### config.mk
export PLATFORM = ihp-sg13g2
export DESIGN_NAME = muldiv_unit
export DESIGN_NICKNAME = d
export VERILOG_FILES = /design/src/rtl/muldiv_unit_pkg.sv /design/src/rtl/muldiv_unit_div.sv /design/src/rtl/muldiv_unit.sv
export SDC_FILE = /design/constraint.sdc
export NUM_CORES = 2
export LEC_CHECK = 0
export ABC_AREA = 1
export ABC_CLOCK_PERIOD_IN_PS = 6350
export BUFFER_PORTS_ARGS = -buffer_cell sg13g2_buf_2
export CAP_MARGIN = 0
export CORE_ASPECT_RATIO = 0.6
export CORE_MARGIN = 24
export CORE_UTILIZATION = 50
export CTS_CLUSTER_SIZE = 6
export DETAILED_ROUTE_END_ITERATION = 8
export GPL_TIMING_DRIVEN = 0
export PLACE_DENSITY = 0.69
export SETUP_SLACK_MARGIN = 0.1
export SYNTH_ARGS = -nofsm -noshare
export SYNTH_HDL_FRONTEND = slang
export SYNTH_SLANG_ARGS = --single-unit
### constraint.sdc
create_clock -name clk -period 6.35 [get_ports clk]
set_input_delay 0.3175 -clock clk [delete_from_list [all_inputs] [get_ports clk]]
set_output_delay 0.3175 -clock clk [all_outputs]
set_load 0.05 [all_outputs]
### src/rtl/muldiv_unit_pkg.sv
// Shared types and constants for the HI/LO multiply/divide unit.
package muldiv_unit_pkg;

    localparam int unsigned DIV_ITERS = 32;

    typedef enum logic [2:0] {
        MD_MULT  = 3'd0,
        MD_MULTU = 3'd1,
        MD_DIV   = 3'd2,
        MD_DIVU  = 3'd3,
        MD_MTHI  = 3'd4,
        MD_MTLO  = 3'd5
    } muldiv_op_t;

    typedef struct packed {
        logic        wen_h;
        logic [31:0] wd_h;
        logic        wen_l;
        logic [31:0] wd_l;
    } hilo_w_t;

    typedef enum logic [2:0] {
        ST_IDLE,
        ST_MUL,
        ST_DIV,
        ST_FIX,
        ST_DONE
    } md_state_t;

endpackage

### src/rtl/muldiv_unit_div.sv
// Unsigned 32-bit restoring divider, one quotient bit per cycle.
module div_core
    import muldiv_unit_pkg::*;
(
    input  logic        clk,
    input  logic        reset,
    input  logic        clear,
    input  logic        load,
    input  logic [31:0] dividend,
    input  logic [31:0] divisor,
    output logic [31:0] q,
    output logic [31:0] r,
    output logic        valid
);

    logic [5:0]  cnt;
    logic        active;
    logic [31:0] dvs;

    // One restoring step: shift the next dividend bit into the partial remainder
    // and subtract the divisor if it fits.
    function automatic logic [63:0] div_step(input logic [31:0] rem,
                                             input logic [31:0] quo,
                                             input logic [31:0] dv);
        logic [32:0] part;
        logic [32:0] diff;
        part = {rem, quo[31]};
        diff = part - {1'b0, dv};
        if (!diff[32])
            return {diff[31:0], quo[30:0], 1'b1};
        else
            return {part[31:0], quo[30:0], 1'b0};
    endfunction

    // Load performs the first step from a zero remainder, so the remaining
    // DIV_ITERS-1 steps finish with valid rising after DIV_ITERS cycles in total.
    always_ff @(posedge clk or posedge reset) begin
        if (reset) begin
            cnt    <= '0;
            active <= 1'b0;
            dvs    <= '0;
            q      <= '0;
            r      <= '0;
        end else if (clear) begin
            cnt    <= '0;
            active <= 1'b0;
        end else if (load) begin
            {r, q} <= div_step('0, dividend, divisor);
            dvs    <= divisor;
            cnt    <= 6'(DIV_ITERS - 1);
            active <= 1'b1;
        end else if (active && cnt != '0) begin
            {r, q} <= div_step(r, q, dvs);
            cnt    <= cnt - 1'b1;
        end
    end

    // Result is final once all steps have run.
    always_comb begin
        valid = active && (cnt == '0);
    end

endmodule

### src/rtl/muldiv_unit.sv
// Multi-cycle MIPS multiply/divide unit writing the HI/LO register file.
module muldiv_unit
    import muldiv_unit_pkg::*;
#(
    parameter int unsigned MUL_STAGES = 2
) (
    input  logic        clk,
    input  logic        reset,
    input  logic        flush,
    input  logic        start,
    input  muldiv_op_t  op,
    input  logic [31:0] a,
    input  logic [31:0] b,
    output logic        busy,
    output logic        done,
    output hilo_w_t     hlw
);

    md_state_t          state, state_d;
    logic               accept;
    muldiv_op_t         op_q;
    logic [31:0]        a_q, b_q;
    logic [2:0]         mul_cnt;
    logic [63:0]        prod [MUL_STAGES];
    logic [31:0]        div_hi, div_lo;

    logic               op_is_signed;
    logic signed [32:0] mul_x, mul_y;
    logic signed [65:0] mul_full;
    logic               unused_mul_msbs;
    logic [31:0]        a_mag, b_mag;
    logic               div_load;
    logic [31:0]        core_q, core_r;
    logic               core_valid;
    logic [31:0]        q_fix, r_fix;

    // Operand preparation from the presented op: sign-extended multiply and divide magnitudes.
    always_comb begin
        op_is_signed = (op == MD_MULT) || (op == MD_DIV);
        mul_x        = {op_is_signed & a[31], a};
        mul_y        = {op_is_signed & b[31], b};
        mul_full     = mul_x * mul_y;
        a_mag        = (op_is_signed && a[31]) ? (32'd0 - a) : a;
        b_mag        = (op_is_signed && b[31]) ? (32'd0 - b) : b;
        div_load     = accept && ((op == MD_DIV) || (op == MD_DIVU));
    end

    assign unused_mul_msbs = ^mul_full[65:64];

    // Truncating-division sign fix applied to the unsigned core result.
    always_comb begin
        q_fix = core_q;
        r_fix = core_r;
        if (op_q == MD_DIV && (a_q[31] ^ b_q[31]))
            q_fix = 32'd0 - core_q;
        if (op_q == MD_DIV && a_q[31])
            r_fix = 32'd0 - core_r;
    end

    div_core u_div (
        .clk      (clk),
        .reset    (reset),
        .clear    (flush),
        .load     (div_load),
        .dividend (a_mag),
        .divisor  (b_mag),
        .q        (core_q),
        .r        (core_r),
        .valid    (core_valid)
    );

    // State register.
    always_ff @(posedge clk or posedge reset) begin
        if (reset)
            state <= ST_IDLE;
        else
            state <= state_d;
    end

    // Next-state logic; flush beats everything, including a same-cycle start.
    always_comb begin
        state_d = state;
        accept  = 1'b0;
        case (state)
            ST_IDLE: begin
                if (start && !flush) begin
                    case (op)
                        MD_MULT, MD_MULTU: begin
                            accept  = 1'b1;
                            state_d = (MUL_STAGES == 1) ? ST_DONE : ST_MUL;
                        end
                        MD_DIV, MD_DIVU: begin
                            accept  = 1'b1;
                            state_d = ST_DIV;
                        end
                        MD_MTHI, MD_MTLO: begin
                            accept  = 1'b1;
                            state_d = ST_DONE;
                        end
                        default: state_d = ST_IDLE;
                    endcase
                end
            end
            ST_MUL:  if (mul_cnt == 3'd1) state_d = ST_DONE;
            ST_DIV:  if (core_valid) state_d = ST_FIX;
            ST_FIX:  state_d = ST_DONE;
            ST_DONE: state_d = ST_IDLE;
            default: state_d = ST_IDLE;
        endcase
        if (flush)
            state_d = ST_IDLE;
    end

    // Datapath: operand capture, product pipeline, multiply countdown, divide result.
    always_ff @(posedge clk or posedge reset) begin
        if (reset) begin
            op_q    <= MD_MULT;
            a_q     <= '0;
            b_q     <= '0;
            mul_cnt <= '0;
            div_hi  <= '0;
            div_lo  <= '0;
            for (int unsigned i = 0; i < MUL_STAGES; i++)
                prod[i] <= '0;
        end else begin
            if (accept) begin
                op_q    <= op;
                a_q     <= a;
                b_q     <= b;
                mul_cnt <= 3'(MUL_STAGES - 1);
                prod[0] <= mul_full[63:0];
            end else if (state == ST_MUL) begin
                mul_cnt <= mul_cnt - 1'b1;
            end
            for (int unsigned i = 1; i < MUL_STAGES; i++)
                prod[i] <= prod[i-1];
            if (state == ST_FIX) begin
                if (b_q == '0) begin
                    div_hi <= a_q;
                    div_lo <= '1;
                end else begin
                    div_hi <= r_fix;
                    div_lo <= q_fix;
                end
            end
        end
    end

    // Outputs: write enables only in DONE, data from registered results.
    always_comb begin
        busy = (state != ST_IDLE);
        done = (state == ST_DONE);
        hlw  = '0;
        if (state == ST_DONE) begin
            case (op_q)
                MD_MTHI: begin
                    hlw.wen_h = 1'b1;
                    hlw.wd_h  = a_q;
                end
                MD_MTLO: begin
                    hlw.wen_l = 1'b1;
                    hlw.wd_l  = a_q;
                end
                MD_MULT, MD_MULTU: begin
                    hlw.wen_h = 1'b1;
                    hlw.wd_h  = prod[MUL_STAGES-1][63:32];
                    hlw.wen_l = 1'b1;
                    hlw.wd_l  = prod[MUL_STAGES-1][31:0];
                end
                default: begin
                    hlw.wen_h = 1'b1;
                    hlw.wd_h  = div_hi;
                    hlw.wen_l = 1'b1;
                    hlw.wd_l  = div_lo;
                end
            endcase
        end
    end

endmodule
### ihp-sg13g2_excerpts/config.mk
# From ihp-sg13g2/config.mk (excerpt)
# A value set with ?= is a default, which the design's own settings replace.
export DONT_USE_CELLS += \
sg13g2_lgcp_1 \
sg13g2_sighold \
sg13g2_slgcp_1 \
sg13g2_dfrbp_2
export IO_PLACER_V ?= Metal2
export IO_PLACER_H ?= Metal3
export CORE_MARGIN ?= 17.5
export PLACE_DENSITY ?= 0.65
export MIN_ROUTING_LAYER    ?= Metal2
export MAX_ROUTING_LAYER    ?= Metal5
### ihp-sg13g2_excerpts/tech.lef
# From ihp-sg13g2/lef/sg13g2_tech.lef (excerpt)
LAYER Metal2
  TYPE ROUTING ;
  DIRECTION VERTICAL ;
  PITCH 0.48 ;
  WIDTH 0.20 ;
END Metal2
LAYER Metal3
  TYPE ROUTING ;
  DIRECTION HORIZONTAL ;
  PITCH 0.42 ;
  WIDTH 0.20 ;
END Metal3
LAYER Metal4
  TYPE ROUTING ;
  DIRECTION VERTICAL ;
  PITCH 0.48 ;
  WIDTH 0.20 ;
END Metal4
LAYER Metal5
  TYPE ROUTING ;
  DIRECTION HORIZONTAL ;
  PITCH 0.42 ;
  WIDTH 0.20 ;
END Metal5
# From ihp-sg13g2/lef/sg13g2_stdcell.lef (excerpt)
SITE CoreSite
  CLASS CORE ;
  SIZE 0.48 BY 3.78 ;
END CoreSite
### ihp-sg13g2_excerpts/setRC.tcl
# From ihp-sg13g2/setRC.tcl (excerpt)
# kohm/um and pF/um, for estimates until the routed wires are extracted.
set_layer_rc -layer Metal2 -resistance 2.53519E-03 -capacitance 1.69121E-04
set_layer_rc -layer Metal3 -resistance 1.54329E-03 -capacitance 1.82832E-04
set_layer_rc -layer Metal4 -resistance 6.31424E-04 -capacitance 1.66454E-04
set_layer_rc -layer Metal5 -resistance 6.84051E-04 -capacitance 8.57431E-05
set_wire_rc -signal -resistance 2.07259E-03 -capacitance 1.73072E-04
set_wire_rc -clock -resistance 2.48603E-03 -capacitance 1.44812E-04
### ihp-sg13g2_excerpts/cells.lib
/* Excerpt of the cell library that the flow read, with its values unchanged. Cells: for some kinds
   of gate, the type with the most total area after synthesis. Some cells of the worst setup path
   after synthesis are included. Some of that path's arcs have their delay table, in full. Where
   several tables fit an arc's edges, the slowest sets its delay; tables that set no delay on this
   path are left out. Further tables are examples, with their first few index points only.
   Everything else is left out. */
/* ihp-sg13g2/lib/sg13g2_stdcell_typ_1p20V_25C.lib */
library (sg13g2_stdcell_typ_1p20V_25C) {
  delay_model : table_lookup;
  capacitive_load_unit (1,pf);
  leakage_power_unit : "1pW";
  time_unit : "1ns";
  voltage_unit : "1V";
  nom_temperature : 25;
  nom_voltage : 1.2;
  operating_conditions (sg13g2_stdcell_typ_1p20V_25C) {
    process : 1;
    temperature : 25;
    voltage : 1.2;
  }
  power_lut_template (POWER_7x7ds1) {
    variable_1 : input_transition_time;
    variable_2 : total_output_net_capacitance;
  }
  lu_table_template (TIMING_DELAY_7x7ds1) {
    variable_1 : input_net_transition;
    variable_2 : total_output_net_capacitance;
  }
  cell (sg13g2_a21oi_1) {
    area : 9.072;
    cell_leakage_power : 114.477;
    pin (Y) {
      direction : "output";
      function : "!((A1*A2)+B1)";
    }
    pin (A1) {
      direction : "input";
      capacitance : 0.00301392;
      rise_capacitance : 0.00298592;
      fall_capacitance : 0.00304192;
    }
    pin (A2) {
      direction : "input";
      capacitance : 0.00304949;
      rise_capacitance : 0.00309582;
      fall_capacitance : 0.00300316;
    }
    pin (B1) {
      direction : "input";
      capacitance : 0.00287829;
      rise_capacitance : 0.0029488;
      fall_capacitance : 0.00280779;
    }
  }
  cell (sg13g2_buf_8) {
    area : 23.5872;
    pin (X) {
      direction : "output";
      function : "A";
      timing () {
        related_pin : "A";
        timing_sense : positive_unate;
        timing_type : combinational;
        cell_rise (TIMING_DELAY_7x7ds1) {
          index_1 ("0.0186, 0.0966, 0.174, 0.3294, 0.6408, 1.263, 2.5074");
          index_2 ("0.001, 0.1872, 0.312, 0.5184, 0.864, 1.44, 2.4");
          values ( \
            "0.0558704, 0.128711, 0.172578, 0.244419, 0.365035, 0.565099, 0.898737", \
            "0.0936785, 0.167695, 0.211413, 0.283443, 0.403843, 0.604508, 0.938082", \
            "0.118276, 0.194256, 0.23788, 0.309986, 0.430223, 0.630608, 0.964049", \
            "0.153844, 0.234287, 0.277558, 0.348997, 0.468887, 0.668695, 1.00243", \
            "0.202884, 0.292883, 0.335451, 0.406911, 0.526009, 0.725633, 1.05896", \
            "0.269509, 0.377137, 0.419155, 0.489546, 0.608051, 0.806617, 1.13888", \
            "0.359444, 0.487487, 0.536873, 0.606497, 0.725066, 0.923544, 1.25452" \
          );
        }
      }
    }
    pin (A) {
      direction : "input";
      capacitance : 0.00856578;
      rise_capacitance : 0.00870885;
      fall_capacitance : 0.00842272;
    }
  }
  cell (sg13g2_dfrbpq_1) {
    area : 48.9888;
    cell_leakage_power : 510.516;
    pin (Q) {
      direction : "output";
      function : "IQ";
    }
    pin (CLK) {
      direction : "input";
      capacitance : 0.00276968;
      rise_capacitance : 0.00296935;
      fall_capacitance : 0.00253673;
    }
    pin (D) {
      direction : "input";
      capacitance : 0.00141962;
      rise_capacitance : 0.00140953;
      fall_capacitance : 0.00142972;
    }
    pin (RESET_B) {
      direction : "input";
      capacitance : 0.00508666;
      rise_capacitance : 0.00509659;
      fall_capacitance : 0.00507838;
    }
    ff (IQ,IQN) {
      clear : "RESET_B'";
      clocked_on : "CLK";
      next_state : "D";
    }
  }
  cell (sg13g2_nand2_1) {
    area : 7.2576;
    cell_leakage_power : 81.2456;
    pin (Y) {
      direction : "output";
      function : "!(A*B)";
    }
    pin (A) {
      direction : "input";
      capacitance : 0.00288593;
      rise_capacitance : 0.00292764;
      fall_capacitance : 0.00284422;
    }
    pin (B) {
      direction : "input";
      capacitance : 0.00297812;
      rise_capacitance : 0.00309603;
      fall_capacitance : 0.0028602;
    }
  }
  cell (sg13g2_nand2_2) {
    area : 10.8864;
    pin (Y) {
      direction : "output";
      function : "!(A*B)";
      timing () {
        related_pin : "A";
        timing_sense : negative_unate;
        timing_type : combinational;
        cell_rise (TIMING_DELAY_7x7ds1) {
          index_1 ("0.0186, 0.0966, 0.174, 0.3294, 0.6408, 1.263, 2.5074");
          index_2 ("0.001, 0.0468, 0.078, 0.1296, 0.216, 0.36, 0.6");
          values ( \
            "0.0204448, 0.0866931, 0.130066, 0.201709, 0.321519, 0.521535, 0.854174", \
            "0.0389719, 0.129352, 0.17423, 0.246253, 0.366263, 0.566894, 0.898911", \
            "0.0479238, 0.162963, 0.213153, 0.287989, 0.408361, 0.608127, 0.94122", \
            "0.0586559, 0.215349, 0.278572, 0.365618, 0.493871, 0.696396, 1.0294", \
            "0.0700427, 0.290943, 0.376267, 0.490198, 0.644725, 0.866484, 1.20814", \
            "0.0791267, 0.387389, 0.510154, 0.665455, 0.870482, 1.14542, 1.53377", \
            "0.0791996, 0.503868, 0.678895, 0.90381, 1.19155, 1.56492, 2.05927" \
          );
        }
      }
    }
    pin (A) {
      direction : "input";
      capacitance : 0.00559162;
      rise_capacitance : 0.00568422;
      fall_capacitance : 0.00549903;
    }
    pin (B) {
      direction : "input";
      capacitance : 0.00571313;
      rise_capacitance : 0.00595231;
      fall_capacitance : 0.00547395;
    }
  }
  cell (sg13g2_xor2_1) {
    area : 14.5152;
    cell_leakage_power : 184.817;
    pin (X) {
      direction : "output";
      function : "(A^B)";
      timing () {
        related_pin : "B";
        timing_sense : positive_unate;
        timing_type : combinational;
        when : "!A";
        cell_rise (TIMING_DELAY_7x7ds1) {
          index_1 ("0.0186, 0.0966, 0.174, 0.3294, 0.6408, 1.263, 2.5074");
          index_2 ("0.001, 0.0234, 0.039, 0.0648, 0.108, 0.18, 0.3");
          values ( \
            "0.0748588, 0.203347, 0.292217, 0.440351, 0.688996, 1.10486, 1.79748", \
            "0.106176, 0.236836, 0.326459, 0.474968, 0.723575, 1.1395, 1.83238", \
            "0.127468, 0.258204, 0.347816, 0.496313, 0.745252, 1.16054, 1.85355", \
            "0.158904, 0.289961, 0.379787, 0.528071, 0.776976, 1.1926, 1.8856", \
            "0.203132, 0.33678, 0.426962, 0.574869, 0.823816, 1.23898, 1.93141", \
            "0.26273, 0.40308, 0.493507, 0.641577, 0.890709, 1.30495, 1.99694", \
            "0.338786, 0.497061, 0.586137, 0.734581, 0.983348, 1.39776, 2.08997" \
          );
        }
      }
      internal_power () {
        related_pin : "B";
        rise_power (POWER_7x7ds1) {
          index_1 ("0.0186, 0.0966, 0.174");
          index_2 ("0.001, 0.0234");
          values ( \
            "0.00742155, 0.00698425", \
            "0.00669373, 0.00663575", \
            "0.00653117, 0.00655329" \
          );
        }
      }
    }
    pin (A) {
      direction : "input";
      capacitance : 0.00574527;
      rise_capacitance : 0.00581365;
      fall_capacitance : 0.00567688;
    }
    pin (B) {
      direction : "input";
      capacitance : 0.00513561;
      rise_capacitance : 0.00521677;
      fall_capacitance : 0.00505445;
    }
  }
}
The excerpt's cells in the synthesized netlist
- cells by type (library cell ; number ; area (um^2)):
    xor2_1 ; 1256 ; 18231.1
    dfrbpq_1 ; 368 ; 18027.9
    nand2_1 ; 1902 ; 13804.0
    a21oi_1 ; 864 ; 7838.2
    nand2_2 ; 215 ; 2340.6
    buf_8 ; 43 ; 1014.2
    types not in the excerpt (31) ; 5693 ; 53882.8
    total ; 10341 ; 115138.7

Slew, load and delay along the worst setup path after synthesis
No wires, ideal clock.
- kind: input port to flip-flop
- arrival at the input port: 0.3175 ns
- arc by arc (library cell ; pins ; edges ; slew at the input (ns) ; fanout ; load (pF) ; cell delay (ns)):
    buf_8 ; A -> X ; rise -> rise ; 0.0000 ; 6 ; 0.0385 ; 0.0615
    buf_16 ; A -> X ; rise -> rise ; 0.0317 ; 10 ; 0.0403 ; 0.0701
    nand2_2 ; B -> Y ; rise -> fall ; 0.0246 ; 2 ; 0.0084 ; 0.0516
    xnor2_1 ; A -> Y ; fall -> rise ; 0.0383 ; 2 ; 0.0081 ; 0.1036
    xnor2_1 ; B -> Y ; rise -> rise ; 0.0986 ; 2 ; 0.0082 ; 0.1229
    xor2_1 ; B -> X ; rise -> rise ; 0.1072 ; 2 ; 0.0081 ; 0.1505
    xnor2_1 ; B -> Y ; rise -> rise ; 0.0990 ; 2 ; 0.0074 ; 0.1205
    xnor2_1 ; B -> Y ; rise -> rise ; 0.1012 ; 2 ; 0.0081 ; 0.1233
    xnor2_1 ; B -> Y ; rise -> rise ; 0.1068 ; 2 ; 0.0081 ; 0.1249
    xnor2_1 ; B -> Y ; rise -> rise ; 0.1078 ; 3 ; 0.0130 ; 0.1550
    xor2_1 ; B -> X ; rise -> fall ; 0.1450 ; 2 ; 0.0083 ; 0.1190
    nand2_2 ; A -> Y ; fall -> rise ; 0.0882 ; 3 ; 0.0084 ; 0.0512
    [45 not listed] ; - ; - ; - ; - ; - ; -
    nand2_2 ; A -> Y ; rise -> fall ; 0.0481 ; 1 ; 0.0055 ; 0.0463
    nand2_2 ; A -> Y ; fall -> rise ; 0.0349 ; 2 ; 0.0109 ; 0.0397
    nand2_2 ; A -> Y ; rise -> fall ; 0.0436 ; 1 ; 0.0055 ; 0.0450
    nand2_2 ; A -> Y ; fall -> rise ; 0.0349 ; 2 ; 0.0109 ; 0.0397
    nand2_2 ; A -> Y ; rise -> fall ; 0.0426 ; 1 ; 0.0055 ; 0.0447
    nand2_2 ; A -> Y ; fall -> rise ; 0.0349 ; 2 ; 0.0109 ; 0.0397
    nand2_2 ; A -> Y ; rise -> fall ; 0.0417 ; 1 ; 0.0055 ; 0.0444
    nand2_2 ; A -> Y ; fall -> rise ; 0.0333 ; 2 ; 0.0088 ; 0.0359
    nand2_2 ; A -> Y ; rise -> fall ; 0.0329 ; 1 ; 0.0055 ; 0.0419
    nand2_2 ; A -> Y ; fall -> rise ; 0.0340 ; 1 ; 0.0031 ; 0.0274
    nand3_1 ; B -> Y ; rise -> fall ; 0.0306 ; 1 ; 0.0055 ; 0.0848
    nand2_2 ; A -> Y ; fall -> rise ; 0.0736 ; 1 ; 0.0014 ; 0.0343
- arrival: 4.7493 ns
- data required time: 6.2328 ns
- path slack: 1.4835 ns

==> reports/results.tsv <==
stage	metric	value	unit
global_route	globalRouteOverflowTotal	0	
route	remaining_drc_errors	0	
timing	setup_violations	0	
critical_path	reg2reg_from	u_div.q[31]	
clock_network	cts_hold_buf	0	
timing	max_freq	159	MHz
outcome	run_status	finished, violations left	
critical_path	critPathLaunch	b[4]	
critical_path	slowest_stage	xor2_1	
yosys	ys_ff_latch	368	
layout	final_common_cell	nand2_1	
route	avgViaCountPerCell	6.17	
route	ant_nets	0	
layout	fin_nets	11180	
critical_path	crit_path_end	prod[85]	
outcome	violations	max-fanout violations	
clock_network	cts_sinks	368	
global_route	antenna_found_initial	2	
flow_run	maxCapViolCount	0	
critical_path	r2r_slack	0.49	ns
yosys	synthesis.area	0.115	mm^2
critical_path	cp_slowest_stage_delay	0.23	ns
yosys	synth-seq-area-share	15.7	%
clock_network	cts_tree	done	
critical_path	crit_arrival	6.47	ns
critical_path	setup.worst_path.class	input pin to flop	
die	tap_cells	0	
layout	antenna_cells	0	
clock_network	clkSlewWorstSetupHoldPaths	0.02	ns
route	drt_pre_antenna_iters	5	
timing	max-slew-margin-rel	75.5	%
timing	drv_fanout	1	
hold_path	hold_path_class	input pin to flop	
timing	finClkSkew	0.0342	ns
clock_network	clk_latency	0.34	ns
critical_path	path_max_fanout	8	
die	start_util	50.7	%
timing	worst_pin_slew	0.614	ns
critical_path	critPathRequiredTime	6.53	ns
critical_path	crit_path_end_kind	flop	
clock_network	cts_buffers	79	
clock_network	h-tree-depth	4	
route	wl_per_cell	31.1	um
global_route	grt_usage	15.1	%
timing	setup_tns	0	ns
clock_network	clockRootBuffer	buf_16	
timing	period_needed	6.29	ns
timing	hold_viol_final	0	
die	num_io_pins	139	
die	row_count	97	
timing	fin_crit_sh	99.0	%
layout	fillers	13459	
placement	gp_congestion	0.543	
timing	rsz0062_at_grt	yes	
global_route	grt_pass1_vias	65510	
layout	drive_above_1_share	8.14	%
yosys	ys_warn_count	1	
yosys	yosysUniqueCellTypes	37	
global_route	grt_max_degree	17	
critical_path	critPathLaunchType	input pin	
route	num_vias	68559	
die	die_y	420	um
route	wl	345000	um
die	dieArea	0.280	mm^2
yosys	syn_area_per_cell	11.1	um^2
yosys	syn_nets	10412	
placement	dp_hpwl	300000	um
route	drt-initial-drc-count	4790	
die	dieWidth	668	um
layout	layout_common_cells	1884 x nand2_1, 1256 x xor2_1, 1062 x inv_1, 959 x xnor2_1, 856 x a21oi_1	
timing	maxSlewViolCount	0	
critical_path	cp_common_cell	buf_1	
yosys	synthCells	10341	
placement	portBuffers	71	
die	core	0.227	mm^2
layout	syn_to_final_growth	8.75	%
clock_network	clock_path_buffers	3	
critical_path	worstRegToRegCells	44	
global_route	grt_pass1_wl	490000	um
critical_path	reg2reg_to	u_div.r[1]	
registers in the layout, indices dropped and copies added (netlist names):
register      cells
u_div.active      1
u_div.r          32
op_q              3
mul_cnt           3
div_lo           32
prod            128
a_q              32
b_q              32
state             3
div_hi           32
u_div.dvs        32
u_div.q          32
u_div.cnt         6
how the worst min path moves through the flow:
| stage | start | to | depth (start not counted) |
|---|---|---|---|
| after CTS | flush | state[0] | 2 |
| after global routing | flush | state[1] | 2 |
| after floorplan | prod[64] | prod[0] | 0 |
| final | flush | state[0] | 2 |
| after detailed placement | prod[94] | prod[30] | 0 |
| after global placement | prod[109] | prod[45] | 0 |
cells in the mapped netlist:
cell type,n,share of area [%]
a21o_1,275,3.0
a21oi_1,864,6.8
a21oi_2,17,0.21
a221oi_1,6,0.076
a22oi_1,178,1.7
and2_1,306,2.4
and2_2,1,0.0095
buf_1,329,2.1
buf_16,29,1.1
buf_2,127,1.0
buf_4,58,0.73
buf_8,43,0.88
dfrbpq_1,368,16
inv_1,1078,5.1
inv_2,15,0.095
inv_4,2,0.019
mux2_1,11,0.17
nand2_1,1902,12
nand2_2,215,2.0
nand2b_1,327,2.6
nand2b_2,10,0.13
nand3_1,286,2.3
nand3b_1,17,0.19
nand4_1,7,0.066
nor2_1,861,5.4
nor2_2,20,0.19
nor2b_1,152,1.2
nor2b_2,1,0.011
nor3_1,27,0.21
nor3_2,1,0.014
nor4_1,11,0.10
o21ai_1,563,4.4
or2_1,17,0.13
or2_2,1,0.0095
or3_1,1,0.011
xnor2_1,959,12
xor2_1,1256,16
stage by stage:
step                hold slack [ns]  area (um^2)  utilization (%)  instances  setup WS, ns
finish                        0.166       125000             55.2      11110        0.0615
global route                 0.0829       125000             55.2      11110        -0.264
CTS                          0.0911       123000             54.0      10906        0.0949
detailed placement            0.197       119000             52.3      10821        -0.985
global placement              0.197       116000             51.0      10412         0.133
floorplan                     0.193       115000                -      10341          1.48
logic make-up (layout without fill, tap and decap cells):
logic type	Yosys count	in the layout	share of synthesized area, %
AND/OR/NAND/NOR	4163	4163	29.0
XOR/XNOR	2215	2215	27.9
buffers and inverters	1681	2450	11.0
AO/OA/AOI/OAI	1903	1903	16.2
flip-flops	368	368	15.7
multiplexers	11	11	0.173
critical path: cells and delay by family:
| kind | cells | cell delay (ns) |
|---|---|---|
| buffers and inverters | 40 | 3.14 |
| xor gates and xnor gates | 15 | 2.55 |
| and+or+nand+nor | 4 | 0.38 |
| AOI/OAI and AO/OA | 1 | 0.07 |
routing by layer:
layer / routed length, um / up-vias / global-route usage [%]
Metal4: 18800 / 315 / 0.724
Metal5: 6870 / - / 0.822
Metal3: 187000 / 2976 / 30.9
Metal2: 133000 / 31315 / 27.6
Metal1: - / 33953 / -
layout make-up:
type,instances,area (um^2),area share (%)
Timing Repair Buffer,687,6000,4.79
Inverter,1095,6030,4.82
Clock inverter,1,10.9,0.00869
Multi-Input combinational cell,8292,84600,67.5
Clock buffer,81,3670,2.93
Sequential cell,368,18000,14.4
Buffer,586,6900,5.51
repair_timing:
action	CTS	global route
pin swaps	3	145
gates resized for setup	56	233
setup buffers	3	204
setup endpoints to repair	18	16
Power is left out: the tool's default activity adds up to more than one toggle a clock period on the data nets, which glitch-free logic cannot reach.
